===== config.mk =====
export PLATFORM = asap7
export DESIGN_NAME = ram_read_responder_flat
export DESIGN_NICKNAME = d
export VERILOG_FILES = /design/src/rtl/ram_read_responder_if.sv /design/src/rtl/ram_read_responder.sv /design/src/flat_wrapper.sv
export SDC_FILE = /design/constraint.sdc
export NUM_CORES = 1
export LEC_CHECK = 0
export ABC_AREA = 1
export CORE_ASPECT_RATIO = 0.9
export CORE_UTILIZATION = 30
export CORNER = TC
export CTS_BUF_LIST = BUFx2_ASAP7_75t_R
export DETAILED_ROUTE_END_ITERATION = 12
export DONT_BUFFER_PORTS = 1
export HOLD_SLACK_MARGIN = 15.0
export PLACE_DENSITY = 0.51
export SETUP_SLACK_MARGIN = 40.0
export SLEW_MARGIN = 20
export SYNTH_ARGS = -nofsm -noshare
export SYNTH_HDL_FRONTEND = slang
export SYNTH_SLANG_ARGS = --single-unit

===== constraint.sdc =====
# times in ps, capacitances in fF
create_clock -name clk_sys -period 433 [get_ports clk_sys]
set_input_delay 43.3 -clock clk_sys [delete_from_list [all_inputs] [get_ports clk_sys]]
set_output_delay 43.3 -clock clk_sys [all_outputs]
set_load 1 [all_outputs]

===== src/rtl/ram_read_responder_if.sv =====
// Bus bundle for ram_read_responder: SPI receive words, Ibex-style RAM read port,
// SPI transmit handshake and status flags.
interface ram_read_responder_if #(
    parameter int WIDTH = 32
);
    logic             spi_done;
    logic [WIDTH-1:0] spi_rx_data;
    logic             abort;
    logic             mem_req;
    logic [WIDTH-1:0] mem_addr;
    logic             mem_gnt;
    logic             mem_rvalid;
    logic [WIDTH-1:0] mem_rdata;
    logic             tx_valid;
    logic [WIDTH-1:0] tx_data;
    logic             tx_ready;
    logic             busy;
    logic             rd_done;

    modport slave (
        input  spi_done, spi_rx_data, abort, mem_gnt, mem_rvalid, mem_rdata, tx_ready,
        output mem_req, mem_addr, tx_valid, tx_data, busy, rd_done
    );

    modport master (
        output spi_done, spi_rx_data, abort, mem_gnt, mem_rvalid, mem_rdata, tx_ready,
        input  mem_req, mem_addr, tx_valid, tx_data, busy, rd_done
    );
endinterface


===== src/rtl/ram_read_responder.sv =====
// Decodes READ cmd/addr/size from SPI, prefetches words from RAM into a small buffer and streams
// them to the SPI transmitter. Optional checksum trailer word: define RD_CHKSUM_EN.
module ram_read_responder #(
    parameter int         WIDTH     = 32,
    parameter int         BUF_DEPTH = 4,
    parameter logic [7:0] CMD_READ  = 8'h02
) (
    input  logic                 clk_sys,
    input  logic                 rst_sys_n,
    ram_read_responder_if.slave  bus
);
    localparam int PW = $clog2(BUF_DEPTH);
    localparam int CW = PW + 1;
    localparam logic [CW:0] DEPTH_C = (CW + 1)'(BUF_DEPTH);

    typedef enum logic [2:0] {
        S_IDLE     = 3'd0,
        S_GET_ADDR = 3'd1,
        S_GET_SIZE = 3'd2,
        S_XFER     = 3'd3,
        S_DONE     = 3'd4,
        S_FLUSH    = 3'd5
    } state_e;

    state_e           state_q, state_d;
    logic [WIDTH-1:0] addr_q, addr_d;
    logic [WIDTH-1:0] issue_left_q, issue_left_d;
    logic [WIDTH-1:0] tx_left_q, tx_left_d;
    logic [CW-1:0]    in_flight_q, in_flight_d;
    logic [CW-1:0]    cnt_q, cnt_d;
    logic [PW-1:0]    wr_ptr_q, wr_ptr_d, rd_ptr_q, rd_ptr_d;
    logic [WIDTH-1:0] buf_q [BUF_DEPTH];
    logic             req_q, req_d, busy_q, rd_done_q;
    logic             abort_s, gnt_s, rvalid_s, push_s, hs_s, pop_data_s, pop_trl_s;
    logic             req_hold_s, trailer_s, tx_valid_s;
    logic [WIDTH-1:0] tx_data_s;
    logic [CW:0]      occ_s;
`ifdef RD_CHKSUM_EN
    logic [WIDTH-1:0] chk_q, chk_d;
`endif

    assign abort_s    = bus.abort && ((state_q == S_GET_ADDR) || (state_q == S_GET_SIZE) ||
                                      (state_q == S_XFER));
    assign gnt_s      = req_q && bus.mem_gnt;
    assign req_hold_s = req_q && !bus.mem_gnt;
    assign rvalid_s   = bus.mem_rvalid && (in_flight_q != {CW{1'b0}});
    assign push_s     = rvalid_s && (state_q == S_XFER) && !abort_s;

    // The trailer is presented only once every data word has been accepted.
`ifdef RD_CHKSUM_EN
    assign trailer_s  = (state_q == S_XFER) && (tx_left_q == {WIDTH{1'b0}});
    assign tx_data_s  = (cnt_q != {CW{1'b0}}) ? buf_q[rd_ptr_q] : chk_q;
`else
    assign trailer_s  = 1'b0;
    assign tx_data_s  = buf_q[rd_ptr_q];
`endif
    assign tx_valid_s = (cnt_q != {CW{1'b0}}) || trailer_s;
    assign hs_s       = tx_valid_s && bus.tx_ready && (state_q == S_XFER) && !abort_s;
    assign pop_data_s = hs_s && (cnt_q != {CW{1'b0}});
    assign pop_trl_s  = hs_s && (cnt_q == {CW{1'b0}});

    assign bus.mem_req  = req_q;
    assign bus.mem_addr = addr_q;
    assign bus.tx_valid = tx_valid_s;
    assign bus.tx_data  = tx_data_s;
    assign bus.busy     = busy_q;
    assign bus.rd_done  = rd_done_q;

    // Next-state logic: FSM, issue/in-flight accounting and prefetch buffer pointers.
    always_comb begin
        state_d      = state_q;
        addr_d       = addr_q;
        issue_left_d = issue_left_q;
        tx_left_d    = tx_left_q;
        rd_ptr_d     = rd_ptr_q;
        wr_ptr_d     = wr_ptr_q;
`ifdef RD_CHKSUM_EN
        chk_d        = chk_q;
        if (pop_data_s) begin
            chk_d = chk_q + tx_data_s;
        end else begin
            chk_d = chk_q;
        end
`endif
        if (gnt_s) begin
            addr_d       = addr_q + 32'd4;
            issue_left_d = issue_left_q - 32'd1;
        end else begin
            addr_d       = addr_q;
        end
        in_flight_d = in_flight_q + {{(CW-1){1'b0}}, gnt_s} - {{(CW-1){1'b0}}, rvalid_s};
        cnt_d       = cnt_q + {{(CW-1){1'b0}}, push_s} - {{(CW-1){1'b0}}, pop_data_s};
        if (push_s) begin
            wr_ptr_d = wr_ptr_q + {{(PW-1){1'b0}}, 1'b1};
        end else begin
            wr_ptr_d = wr_ptr_q;
        end
        if (pop_data_s) begin
            rd_ptr_d  = rd_ptr_q + {{(PW-1){1'b0}}, 1'b1};
            tx_left_d = tx_left_q - 32'd1;
        end else begin
            rd_ptr_d  = rd_ptr_q;
        end

        case (state_q)
            S_IDLE: begin
                if (bus.spi_done && (bus.spi_rx_data[7:0] == CMD_READ)) begin
                    state_d = S_GET_ADDR;
`ifdef RD_CHKSUM_EN
                    chk_d   = {WIDTH{1'b0}};
`endif
                end else begin
                    state_d = S_IDLE;
                end
            end
            S_GET_ADDR: begin
                if (abort_s) begin
                    state_d = S_FLUSH;
                end else if (bus.spi_done) begin
                    addr_d  = {bus.spi_rx_data[WIDTH-1:2], 2'b00};
                    state_d = S_GET_SIZE;
                end else begin
                    state_d = S_GET_ADDR;
                end
            end
            S_GET_SIZE: begin
                if (abort_s) begin
                    state_d = S_FLUSH;
                end else if (bus.spi_done) begin
                    issue_left_d = bus.spi_rx_data;
                    tx_left_d    = bus.spi_rx_data;
`ifdef RD_CHKSUM_EN
                    state_d      = S_XFER;
`else
                    state_d      = (bus.spi_rx_data == {WIDTH{1'b0}}) ? S_DONE : S_XFER;
`endif
                end else begin
                    state_d = S_GET_SIZE;
                end
            end
            S_XFER: begin
                if (abort_s) begin
                    state_d = S_FLUSH;
`ifdef RD_CHKSUM_EN
                end else if (pop_trl_s) begin
`else
                end else if (pop_data_s && (tx_left_q == 32'd1)) begin
`endif
                    state_d = S_DONE;
                end else begin
                    state_d = S_XFER;
                end
            end
            S_DONE: begin
                state_d = S_IDLE;
            end
            S_FLUSH: begin
                if ((in_flight_d == {CW{1'b0}}) && !req_hold_s) begin
                    state_d = S_IDLE;
                end else begin
                    state_d = S_FLUSH;
                end
            end
            default: begin
                state_d = S_IDLE;
            end
        endcase

        if (abort_s) begin
            cnt_d    = {CW{1'b0}};
            rd_ptr_d = {PW{1'b0}};
            wr_ptr_d = {PW{1'b0}};
        end else begin
            cnt_d    = cnt_d;
        end

        // A granted request always has a buffer slot reserved, so the buffer cannot overflow.
        occ_s = {1'b0, cnt_d} + {1'b0, in_flight_d};
        if (req_hold_s) begin
            req_d = 1'b1;
        end else if ((state_d == S_XFER) && (issue_left_d != {WIDTH{1'b0}}) && (occ_s < DEPTH_C)) begin
            req_d = 1'b1;
        end else begin
            req_d = 1'b0;
        end
    end

    // State, counters, buffer storage and registered outputs.
    always_ff @(posedge clk_sys or negedge rst_sys_n) begin
        if (!rst_sys_n) begin
            state_q      <= S_IDLE;
            addr_q       <= {WIDTH{1'b0}};
            issue_left_q <= {WIDTH{1'b0}};
            tx_left_q    <= {WIDTH{1'b0}};
            in_flight_q  <= {CW{1'b0}};
            cnt_q        <= {CW{1'b0}};
            wr_ptr_q     <= {PW{1'b0}};
            rd_ptr_q     <= {PW{1'b0}};
            req_q        <= 1'b0;
            busy_q       <= 1'b0;
            rd_done_q    <= 1'b0;
            for (int i = 0; i < BUF_DEPTH; i++) begin
                buf_q[i] <= {WIDTH{1'b0}};
            end
`ifdef RD_CHKSUM_EN
            chk_q        <= {WIDTH{1'b0}};
`endif
        end else begin
            state_q      <= state_d;
            addr_q       <= addr_d;
            issue_left_q <= issue_left_d;
            tx_left_q    <= tx_left_d;
            in_flight_q  <= in_flight_d;
            cnt_q        <= cnt_d;
            wr_ptr_q     <= wr_ptr_d;
            rd_ptr_q     <= rd_ptr_d;
            req_q        <= req_d;
            busy_q       <= (state_d != S_IDLE);
            rd_done_q    <= (state_d == S_DONE);
            if (push_s) begin
                buf_q[wr_ptr_q] <= bus.mem_rdata;
            end
`ifdef RD_CHKSUM_EN
            chk_q        <= chk_d;
`endif
        end
    end
endmodule


===== src/flat_wrapper.sv =====
// flat-port wrapper written by rule: the top's interface ports become plain ports
module ram_read_responder_flat 
#(
    parameter int         WIDTH     = 32,
    parameter int         BUF_DEPTH = 4,
    parameter logic [7:0] CMD_READ  = 8'h02
)
  (clk_sys, rst_sys_n, bus_spi_done, bus_spi_rx_data, bus_abort, bus_mem_gnt, bus_mem_rvalid, bus_mem_rdata, bus_tx_ready, bus_mem_req, bus_mem_addr, bus_tx_valid, bus_tx_data, bus_busy, bus_rd_done);
  ram_read_responder_if #(.WIDTH(WIDTH)) bus_i ();
  input  logic clk_sys;
  input  logic rst_sys_n;
  input wire logic [$bits(bus_i.spi_done)-1:0] bus_spi_done;
  input wire logic [$bits(bus_i.spi_rx_data)-1:0] bus_spi_rx_data;
  input wire logic [$bits(bus_i.abort)-1:0] bus_abort;
  input wire logic [$bits(bus_i.mem_gnt)-1:0] bus_mem_gnt;
  input wire logic [$bits(bus_i.mem_rvalid)-1:0] bus_mem_rvalid;
  input wire logic [$bits(bus_i.mem_rdata)-1:0] bus_mem_rdata;
  input wire logic [$bits(bus_i.tx_ready)-1:0] bus_tx_ready;
  output wire logic [$bits(bus_i.mem_req)-1:0] bus_mem_req;
  output wire logic [$bits(bus_i.mem_addr)-1:0] bus_mem_addr;
  output wire logic [$bits(bus_i.tx_valid)-1:0] bus_tx_valid;
  output wire logic [$bits(bus_i.tx_data)-1:0] bus_tx_data;
  output wire logic [$bits(bus_i.busy)-1:0] bus_busy;
  output wire logic [$bits(bus_i.rd_done)-1:0] bus_rd_done;
  assign bus_i.spi_done = bus_spi_done;
  assign bus_i.spi_rx_data = bus_spi_rx_data;
  assign bus_i.abort = bus_abort;
  assign bus_i.mem_gnt = bus_mem_gnt;
  assign bus_i.mem_rvalid = bus_mem_rvalid;
  assign bus_i.mem_rdata = bus_mem_rdata;
  assign bus_i.tx_ready = bus_tx_ready;
  assign bus_mem_req = bus_i.mem_req;
  assign bus_mem_addr = bus_i.mem_addr;
  assign bus_tx_valid = bus_i.tx_valid;
  assign bus_tx_data = bus_i.tx_data;
  assign bus_busy = bus_i.busy;
  assign bus_rd_done = bus_i.rd_done;
  ram_read_responder #(.WIDTH(WIDTH), .BUF_DEPTH(BUF_DEPTH), .CMD_READ(CMD_READ)) u_core (.clk_sys(clk_sys), .rst_sys_n(rst_sys_n), .bus(bus_i));
endmodule

==> results of run 1 <==
-- state kept, by name (all words and copies together) (netlist names) --
name and flops:
u_core.rd_ptr_q 2, u_core.bus.mem_addr 30, u_core.bus.busy 1, u_core.issue_left_q 32, u_core.in_flight_q 3, u_core.bus.mem_req 1
u_core.buf_q 128, u_core.tx_left_q 32, u_core.cnt_q 3, u_core.bus.rd_done 1, u_core.wr_ptr_q 2, u_core.state_q 3
-- tightest hold or removal path: cells and delay by family --
family                 cells  cell delay, ps
buffers and inverters      4              72
AO/OA/AOI/OAI              1              11
XOR/XNOR                   1              29
-- cell type report --
class,instances,area [um^2]
fill,3493,405
multi-input combinational,1056,106
sequential,238,90.2
timing repair buffer,596,48.3
tie,240,10.5
tap,228,6.65
inverter,128,5.86
clock buffer,65,4.74
clock inverter,9,0.860
timing repair inverter,1,0.0583
-- metal layers --
layer / global-route usage (%) / vias to the layer above / part of all wire (%)
M7: 0 / - / 0
M6: 0 / 0 / 0
M5: 2.10 / 0 / 3.5
M4: 1.79 / 181 / 8.2
M3: 15.3 / 886 / 46
M2: 20.2 / 9677 / 42
M1: - / 6346 / -
-- synth_stat cells, types with 15 or more instances --
library cell | n | area (um^2)
NAND2x1 | 225 | 19.7
XOR2x2 | 36 | 5.77
AO21x1 | 217 | 19.0
OR4x1 | 15 | 1.53
NOR2x1 | 116 | 10.1
AOI21x1 | 36 | 4.20
AND4x1 | 19 | 1.94
OR3x1 | 20 | 1.75
OAI21x1 | 55 | 6.42
AND2x2 | 49 | 4.29
INVx1 | 125 | 5.47
BUFx2 | 53 | 3.86
DFFASRHQNx1 | 238 | 90.2
AND3x1 | 76 | 6.65
NAND3x1 | 25 | 4.01
OA21x2 | 115 | 11.7
-- metrics by stage --
step	power (mW)	cells	util [%]	hold WS, ps
finish	2.89	2561	40.2	28.9
global route	3.02	2561	40.2	15.1
CTS	2.80	2406	38.0	-49.8
detailed placement	2.18	1912	32.6	47.3
global placement	2.18	1912	32.6	47.4
floorplan	2.05	1734	-	22.1
-- path summary, 6_finish.rpt --
| check | from | end | slack [ps] | cells past startpoint |
|---|---|---|---|---|
| min in group asynchronous | rst_sys_n | u_core.buf_q[13]$_DFFE_PN0P_ | 37 | 8 |
| hold reg to reg | u_core.buf_q[19]$_DFFE_PN0P_ | u_core.buf_q[19]$_DFFE_PN0P_ | 69 | 2 |
| setup / recovery | u_core.state_q[0]$_DFF_PN0_ | u_core.bus.mem_req$_DFF_PN0_ | 31 | 16 |
| hold / removal | bus_mem_rvalid | u_core.in_flight_q[0]$_DFF_PN0_ | 29 | 6 |
| max in group asynchronous | rst_sys_n | u_core.bus.mem_addr[20]$_DFF_PN0_ | 214 | 10 |
| setup reg to reg | u_core.state_q[0]$_DFF_PN0_ | u_core.bus.mem_req$_DFF_PN0_ | 31 | 16 |
-- power by group through the flow --
stage | clock [mW] | combinational (mW) | sequential, mW
floorplan | 0 | 0.977 | 1.07
global placement | 0 | 1.08 | 1.10
detailed placement | 0 | 1.08 | 1.10
CTS | 0.421 | 1.30 | 1.08
global route | 0.448 | 1.48 | 1.09
finish | 0.411 | 1.41 | 1.08
-- cells by family (layout without fill, tap and decap cells) --
kind of cell / after synthesis / count (layout) / synth area share [%]
simple gates: 575 / 575 / 26.3
compound gates: 432 / 432 / 20.6
flops: 238 / 238 / 43.7
buf+inv: 200 / 799 / 5.55
xor+xnor: 47 / 47 / 3.65
fa+ha+maj: 2 / 2 / 0.198
other cells: 2 / 240 / 0.0424
-- timing repair --
| item | CTS | global route |
|---|---|---|
| hold buffers | 403 | 107 |
| gates cloned | 1 | 4 |
| setup buffers | 16 | 41 |
| setup endpoints to repair | 41 | 63 |
| pin swaps | 4 | 34 |
| hold endpoints to repair | 476 | 141 |
==> flow_metrics.env, run 1 <==
export IMPL_required_ps=523
export IMPL_row_count=91
export IMPL_slew_viol_final=0
export IMPL_stdcell_area_um2=273
export IMPL_cp_top_family="simple AND/OR/NAND/NOR gates"
export IMPL_rsz0062_at_grt="yes"
export IMPL_clkPwrFrac_pct=14.2
export IMPL_clk_pin_slew_ps=28
export IMPL_drt_iter0_markers=294
export IMPL_final_cell_mix="BUFx2 (569), DFFASRHQNx1 (238), TIEHIx1 (238), NAND2x1 (219), AO21x1 (217)"
export IMPL_wl_m3_mm=2.63
export IMPL_p_comb_share_pct=48.6
export IMPL_post_place_ws_ps=13.5
export IMPL_vias_per_cell=6.67
export IMPL_setup_ws_ps=30.6
export IMPL_diodes=0
export IMPL_initial_utilization_pct=30.5
export IMPL_die_w_um=29.7
export IMPL_swShare_pct=39.2
export IMPL_cts_max_level=2
export IMPL_syn_inst=1496
export IMPL_wl_per_cell_um=2.21
export IMPL_ys_warn_count=1
export IMPL_synth_cell_area_um2=207
export IMPL_routed_wl_mm=5.65
export IMPL_clockBufferDepth=3
export IMPL_cts_buffers=45
export IMPL_first_pass_iters=4
export IMPL_grt_first_pass_wirelength_mm=8.29
export IMPL_vias=17100
export IMPL_cpMostUsedCell="NAND2x2"
export IMPL_wl_m4_um=461
export IMPL_drc=0
export IMPL_core_area_um2=678
export IMPL_path_max_fanout=7
export IMPL_setup_worst_path_end_class="flop"
export IMPL_clock_latency_ps=109
export IMPL_slowest_delay_ps=69
export IMPL_post_dp_hpwl_mm=3.40
export IMPL_place_gp_congestion=0.576
export IMPL_placed_area_um2=221
export IMPL_leakage_nw=223
export IMPL_clock_skew_ps=13.3
export IMPL_p_sw_mw=1.13
export IMPL_grt_max_degree=200
export IMPL_final_hold_violation_count=0
export IMPL_power_density_nw_per_um2=10600
export IMPL_synthFlopType="DFFASRHQNx1"
export IMPL_port_buffers=0
export IMPL_wl_m2_mm=2.37
export IMPL_die_area_um2=798
export IMPL_fin_crit_sh_pct=92.9
export IMPL_cts_root_buf="BUFx2"
export IMPL_yosys_cell_types_count=37
export IMPL_grt_ovfl_total=0
export IMPL_drive_gt1_share_pct=39.3
export IMPL_slew_limit_headroom_pct=39.7
export IMPL_io_pins=139
export IMPL_syn_area_per_cell_um2=0.138
export IMPL_holdCritPathClass="in2reg"
export IMPL_cp_num_buf_inv=4
export IMPL_syn_to_final_growth_pct=32.1
export IMPL_grt_usage_pct=8.03
export IMPL_grt_pass1_vias=15100
export IMPL_max_cap_violations=0
export IMPL_finalSetupViolations=0
export IMPL_critPathLaunchType="flop"
export IMPL_worstPathArrival_ps=492
export IMPL_seq_area_frac_synth_pct=43.7
export IMPL_fin_crit_ps=402
export IMPL_layout_commonest_cell="BUFx2"
export IMPL_final_nets=2379
export IMPL_p_seq_share_pct=37.2
export IMPL_intPower_mw=1.76
export IMPL_peakVddDrop_v=0.00272
export IMPL_async_reset_ff_share_pct=100
export IMPL_crit_path_top_delay_cell="DFFASRHQNx1"
export IMPL_clkSinkCount=238
export IMPL_path_cells="BUFx3 -> BUFx6f -> NAND2x2 -> AOI21x1 -> NAND2x2 -> INVx4 -> BUFx12f -> OAI21x1 -> NOR3x1 -> NAND2x1 -> NOR2x1 -> NAND2x1 -> NOR2x1 -> NAND3x1 -> OAI21x1 -> NAND2x2"
export IMPL_cts_tree="built"
export IMPL_synth_seq_cells=238
export IMPL_worst_pin_slew_ps=193
export IMPL_outcome="complete, no violations"
export IMPL_fmax_ghz=2.49
export IMPL_crit_type="reg2reg"
export IMPL_ant_nets=0
export IMPL_die_height_um=26.9
export IMPL_final_setup_tns_ps=0
Power figures use the tool's default switching activity.
==> run 2, diff against run 1 <==
PLACE_DENSITY = 0.55   (was 0.51)
==> run 2 against run 1 <==
  * Flip-flop and latch count unchanged
  * Setup slack improved by 9.6 ps
  * Clock skew decreased by 1.8 ps
  * Worst hold slack improved by 1.1 ps
  * Clock power grew 1%
==> flow_metrics.env, run 2 (synthesized netlist as in run 1, its figures left out) <==
export IMPL_setup_worst_path_end_class="flop"
export IMPL_final_cell_mix="BUFx2 (551), DFFASRHQNx1 (238), TIEHIx1 (238), AO21x1 (217), NAND2x1 (216)"
export IMPL_max_cap_violations=0
export IMPL_r2r_end="u_core.bus.mem_req$_DFF_PN0_"
export IMPL_path_cells="INVx1 -> AND3x4 -> NAND2x2 -> NOR2x2 -> AND2x4 -> OAI21x1 -> FAx1 -> BUFx3 -> BUFx3 -> AO21x1 -> NAND3x1 -> NAND2x1 -> NOR2x1 -> OAI21x1 -> NAND2x2"
export IMPL_hold_depth=6
export IMPL_place_gp_congestion=0.569
export IMPL_wl_per_cell_um=2.17
export IMPL_peakVddDrop_v=0.00237
export IMPL_power_mw=2.83
export IMPL_r2r_start="u_core.state_q[1]$_DFF_PN0_"
export IMPL_reg2reg_depth=15
export IMPL_ant_nets=0
export IMPL_hold_end="u_core.bus.mem_addr[2]$_DFF_PN0_"
export IMPL_cts_max_level=2
export IMPL_required_ps=520
export IMPL_post_dp_hpwl_mm=3.41
export IMPL_regMostFlops="u_core.buf_q"
export IMPL_setup_ws_ps=40.2
export IMPL_whs_ps=30.0
export IMPL_grt_max_degree=156
export IMPL_diodes=0
export IMPL_vias=16900
export IMPL_row_count=91
export IMPL_drt_iter0_markers=343
export IMPL_critPathLaunchType="flop"
export IMPL_slowest_delay_ps=64
export IMPL_drc=0
export IMPL_vias_per_cell=6.75
export IMPL_cts_tree="built"
export IMPL_cts_buffers=46
export IMPL_die_w_um=29.7
export IMPL_rsz0062_at_grt="yes"
export IMPL_worstPathArrival_ps=479
export IMPL_leakage_nw=211
export IMPL_post_place_ws_ps=14.4
export IMPL_fin_crit_sh_pct=90.7
export IMPL_fillers=3248
export IMPL_p_sw_mw=1.12
export IMPL_die_height_um=26.9
export IMPL_first_pass_iters=4
export IMPL_die_area_um2=798
export IMPL_syn_to_final_growth_pct=29.1
export IMPL_clkSinkCount=238
export IMPL_path_max_fanout=3
export IMPL_final_setup_tns_ps=0
export IMPL_final_hold_violation_count=0
export IMPL_routed_wl_mm=5.43
export IMPL_grt_pass1_vias=14900
export IMPL_drive_gt1_share_pct=37.9
export IMPL_dp_cells=1919
export IMPL_grt_usage_pct=7.90
export IMPL_cp_num_buf_inv=3
export IMPL_grt_ovfl_total=0
export IMPL_reg2reg_slack_ps=40
export IMPL_reg_largest_list="u_core.buf_q (128), u_core.issue_left_q (32), u_core.tx_left_q (32)"
export IMPL_finalSetupViolations=0
export IMPL_core_area_um2=678
export IMPL_cp_top_family="simple AND/OR/NAND/NOR gates"
export IMPL_holdCritPathClass="in2reg"
export IMPL_cp_depth=15
export IMPL_fin_crit_ps=393
export IMPL_holdCritStartpoint="bus_spi_rx_data[2]"
export IMPL_clock_latency_ps=107
export IMPL_clock_skew_ps=11.5
export IMPL_port_buffers=0
export IMPL_final_nets=2323
export IMPL_clockBufferDepth=3
export IMPL_p_seq_share_pct=38.0
export IMPL_crit_type="reg2reg"
export IMPL_outcome="complete, no violations"
export IMPL_initial_utilization_pct=30.5
export IMPL_layout_commonest_cell="BUFx2"
export IMPL_io_pins=139
export IMPL_slew_limit_headroom_pct=19.3
export IMPL_clk_pin_slew_ps=26
export IMPL_largest_register_ffs=128
export IMPL_intPower_mw=1.72
export IMPL_swShare_pct=39.5
export IMPL_worst_pin_slew_ps=258
export IMPL_power_density_nw_per_um2=10600
export IMPL_p_comb_share_pct=47.3
export IMPL_grt_first_pass_wirelength_mm=8.20
export IMPL_crit_path_top_delay_cell="DFFASRHQNx1"
export IMPL_fmax_ghz=2.55
export IMPL_cts_root_buf="BUFx2"
export IMPL_slew_viol_final=0
export IMPL_instances_no_fill=2507
export IMPL_clkPwrFrac_pct=14.7
## run 2: how the worst max path moves through the flow
stage	start	endpoint	slack (ps)
6_report	u_core.state_q[1]$_DFF_PN0_	u_core.bus.mem_req$_DFF_PN0_	40
3_5_place_dp	u_core.state_q[0]$_DFF_PN0_	u_core.bus.mem_req$_DFF_PN0_	14
2_1_floorplan	u_core.state_q[1]$_DFF_PN0_	u_core.bus.mem_req$_DFF_PN0_	37
4_1_cts	u_core.bus.mem_req$_DFF_PN0_	u_core.bus.mem_req$_DFF_PN0_	40
3_3_place_gp	u_core.state_q[0]$_DFF_PN0_	u_core.bus.mem_req$_DFF_PN0_	21
5_1_grt	u_core.state_q[1]$_DFF_PN0_	u_core.bus.mem_req$_DFF_PN0_	24
## run 2: routing by layer
layer | vias up | GRT usage (%) | routed length, um
M7 | - | 0 | 0
M6 | 0 | 0 | 0
M5 | 0 | 1.80 | 176
M4 | 171 | 2.10 | 523
M3 | 1040 | 15.2 | 2540
M2 | 9463 | 19.6 | 2190
M1 | 6237 | - | -
## run 2: area by class of cell
class	count	area (um^2)	area share [%]
Clock buffer	67	4.88	1.83
Clock inverter	10	0.671	0.251
Inverter	128	5.77	2.16
Multi-Input combinational cell	1056	106	39.6
Sequential cell	238	90.2	33.8
Tap cell	228	6.65	2.49
Tie cell	240	10.5	3.94
Timing Repair Buffer	539	42.3	15.9
Timing Repair inverter	1	0.0583	0.0219
## run 2: what timing repair did
action                     CTS  global route
setup buffers               11            10
hold buffers               403            83
gates cloned                 1             2
hold endpoints to repair   475            97
setup endpoints to repair   66            50
pin swaps                    3            15
## run 2: through the flow
step,utilization (%),cell area (um^2)
2_1_floorplan,-,217
3_3_place_gp,32.6,221
3_5_place_dp,32.7,222
4_1_cts,38.1,258
5_1_grt,39.3,267
6_report,39.3,267
## run 2: power groups by stage
stage	clock network, mW	registers, mW	logic, mW
6_report	0.417	1.08	1.34
5_1_grt	0.454	1.09	1.41
4_1_cts	0.425	1.08	1.30
3_5_place_dp	0	1.10	1.10
3_3_place_gp	0	1.10	1.08
2_1_floorplan	0	1.07	0.977
## run 2: worst min-delay path: cells and delay by family
kind | cells | cell delay (ps)
AO/OA/AOI/OAI | 1 | 23
buffers and inverters | 5 | 89
==> run 3, diff against run 2 <==
ABC_CLOCK_PERIOD_IN_PS = 433   (was not set)
CORE_UTILIZATION = 45   (was 30)
CTS_BUF_LIST = not set   (was BUFx2_ASAP7_75t_R)
PLACE_DENSITY = 0.71   (was 0.55)
==> run 3 against run 2 <==
  * Utilization is 16 points higher
  * Setup slack better by 0.40 ps
  * Maximum frequency is 0.10% higher
  * Final area is 6.2% lower
  * Combinational power is 5% lower
  * Non-clock buffer count is 186 lower
  * Power is 0.14% lower
  * Wire length is 11% lower
  * Via count is 6.6% lower
  * Global-route usage is 2.6 points higher
  * Flip-flop and latch count stayed put
  * Largest power group unchanged
==> flow_metrics.env, run 3 (synthesized netlist as in run 1, its figures left out) <==
export IMPL_place_gp_congestion=0.592
export IMPL_fin_crit_sh_pct=90.6
export IMPL_grt_first_pass_wirelength_mm=7.58
export IMPL_diodes=0
export IMPL_regMostFlops="u_core.buf_q"
export IMPL_cts_max_level=1
export IMPL_final_nets=2105
export IMPL_power_density_nw_per_um2=11300
export IMPL_final_core_util_pct=55.6
export IMPL_fin_crit_ps=392
export IMPL_crit_type="reg2reg"
export IMPL_reg2reg_slack_ps=41
export IMPL_setup_worst_path_end_class="flop"
export IMPL_worstPathArrival_ps=461
export IMPL_power_mw=2.83
export IMPL_largest_register_ffs=128
export IMPL_outcome="complete, no violations"
export IMPL_whs_ps=15.7
export IMPL_r2r_end="u_core.bus.mem_req$_DFF_PN0_"
export IMPL_hold_end="u_core.tx_left_q[25]$_DFF_PN0_"
export IMPL_vias=15800
export IMPL_reg2reg_depth=14
export IMPL_stdcell_area_um2=250
export IMPL_drt_iter0_markers=324
export IMPL_port_buffers=0
export IMPL_reg_largest_list="u_core.buf_q (128), u_core.issue_left_q (32), u_core.tx_left_q (32)"
export IMPL_holdCritStartpoint="bus_spi_rx_data[25]"
export IMPL_fillers=2240
export IMPL_drive_gt1_share_pct=30.1
export IMPL_ant_nets=0
export IMPL_wl_per_cell_um=2.21
export IMPL_leakage_nw=197
export IMPL_die_area_um2=549
export IMPL_path_max_fanout=3
export IMPL_final_setup_tns_ps=0
export IMPL_cts_root_buf="BUFx8"
export IMPL_post_place_ws_ps=13.0
export IMPL_required_ps=501
export IMPL_slew_viol_final=0
export IMPL_worst_pin_slew_ps=204
export IMPL_clock_latency_ps=86
export IMPL_peakVddDrop_v=0.00406
export IMPL_die_w_um=24.6
export IMPL_grt_pass1_vias=14200
export IMPL_vias_per_cell=7.23
export IMPL_hold_depth=5
export IMPL_core_area_um2=450
export IMPL_dp_cells=1835
export IMPL_final_hold_violation_count=0
export IMPL_layout_commonest_cell="BUFx2"
export IMPL_grt_ovfl_total=0
export IMPL_instances_no_fill=2186
export IMPL_r2r_start="u_core.state_q[1]$_DFF_PN0_"
export IMPL_fmax_ghz=2.55
export IMPL_clkSinkCount=238
export IMPL_rsz0062_at_grt="yes"
export IMPL_cts_tree="built"
export IMPL_setup_ws_ps=40.6
export IMPL_grt_usage_pct=10.5
export IMPL_drc=0
export IMPL_initial_utilization_pct=45.9
export IMPL_grt_max_degree=238
export IMPL_max_cap_violations=0
export IMPL_final_cell_mix="BUFx2 (308), DFFASRHQNx1 (238), TIEHIx1 (238), NAND2x1 (223), AO21x1 (217)"
export IMPL_die_height_um=22.3
export IMPL_holdCritPathClass="in2reg"
export IMPL_first_pass_iters=4
export IMPL_routed_wl_mm=4.84
export IMPL_clk_pin_slew_ps=20
export IMPL_post_dp_hpwl_mm=3.13
export IMPL_cts_buffers=15
export IMPL_row_count=74
export IMPL_io_pins=139
export IMPL_clockBufferDepth=3
export IMPL_syn_to_final_growth_pct=21.1
export IMPL_finalSetupViolations=0
export IMPL_slew_limit_headroom_pct=36.1
export IMPL_critPathLaunchType="flop"
export IMPL_clock_skew_ps=8.60
export IMPL_placed_area_um2=219
[run 3: changes by cell type in the layout (fill, tap and decap cells not counted), sizes merged]
cell     delta
CKINVDC     +1
BUF       -235
INV         -7
[run 3: report_power, final]
group          switching (mW)  internal [mW]  total [mW]
logic                   0.638          0.630        1.27
clock network           0.237          0.243       0.481
registers               0.200          0.882        1.08
total                    1.08           1.76        2.83
[run 3: worst max-delay path, cell delays in order (launching register included)]
cell,delay [ps]
DFFASRHQNx1,60
INVx1,16
AND3x4,30
NAND2x2,17
NOR2x2,15
AND2x4,22
OAI21x1,19
FAx1,65
AND3x1,29
OR3x1,30
AOI21x1,15
NAND2x1,11
NOR2x1,15
OAI21x1,17
NAND2x2,12
[run 3: area by class of cell]
type / instances / area (um^2) / area share [%]
multi-input cells: 1056 / 105 / 42.0
clock buffers: 18 / 4.86 / 1.94
flip-flops and latches: 238 / 90.2 / 36.1
repair buffers: 353 / 28.5 / 11.4
well taps: 148 / 4.32 / 1.73
tie cells: 240 / 10.5 / 4.20
inverters: 128 / 5.79 / 2.31
clock inverters: 5 / 0.758 / 0.303
[run 3: worst max-delay path by stage]
stage                                       from                                to  slack, ps  depth (start not counted)
finish               u_core.state_q[1]$_DFF_PN0_      u_core.bus.mem_req$_DFF_PN0_         41                         14
global route        u_core.bus.mem_req$_DFF_PN0_  u_core.bus.mem_addr[8]$_DFF_PN0_         28                         10
CTS                  u_core.state_q[2]$_DFF_PN0_      u_core.bus.mem_req$_DFF_PN0_         41                         15
detailed placement   u_core.state_q[1]$_DFF_PN0_      u_core.bus.mem_req$_DFF_PN0_         13                         14
global placement     u_core.state_q[1]$_DFF_PN0_      u_core.bus.mem_req$_DFF_PN0_         21                         14
floorplan            u_core.state_q[1]$_DFF_PN0_      u_core.bus.mem_req$_DFF_PN0_         37                         14
[run 3: what timing repair did]
| action | 4_1_cts | 5_1_grt |
|---|---|---|
| setup endpoints to repair | 4 | 11 |
| hold buffers | 301 | 7 |
| setup buffers | 9 | 8 |
| endpoints found under the hold margin | 469 | 88 |
| pin swaps | 2 | 10 |
[run 3: per-layer routing]
layer / global-route usage (%) / wire (um) / up-vias
M7: 0 / 0 / -
M6: 0 / 0 / 0
M5: 2.14 / 171 / 0
M4: 2.41 / 539 / 150
M3: 21.4 / 2380 / 1109
M2: 25.2 / 1740 / 8763
M1: - / - / 5777
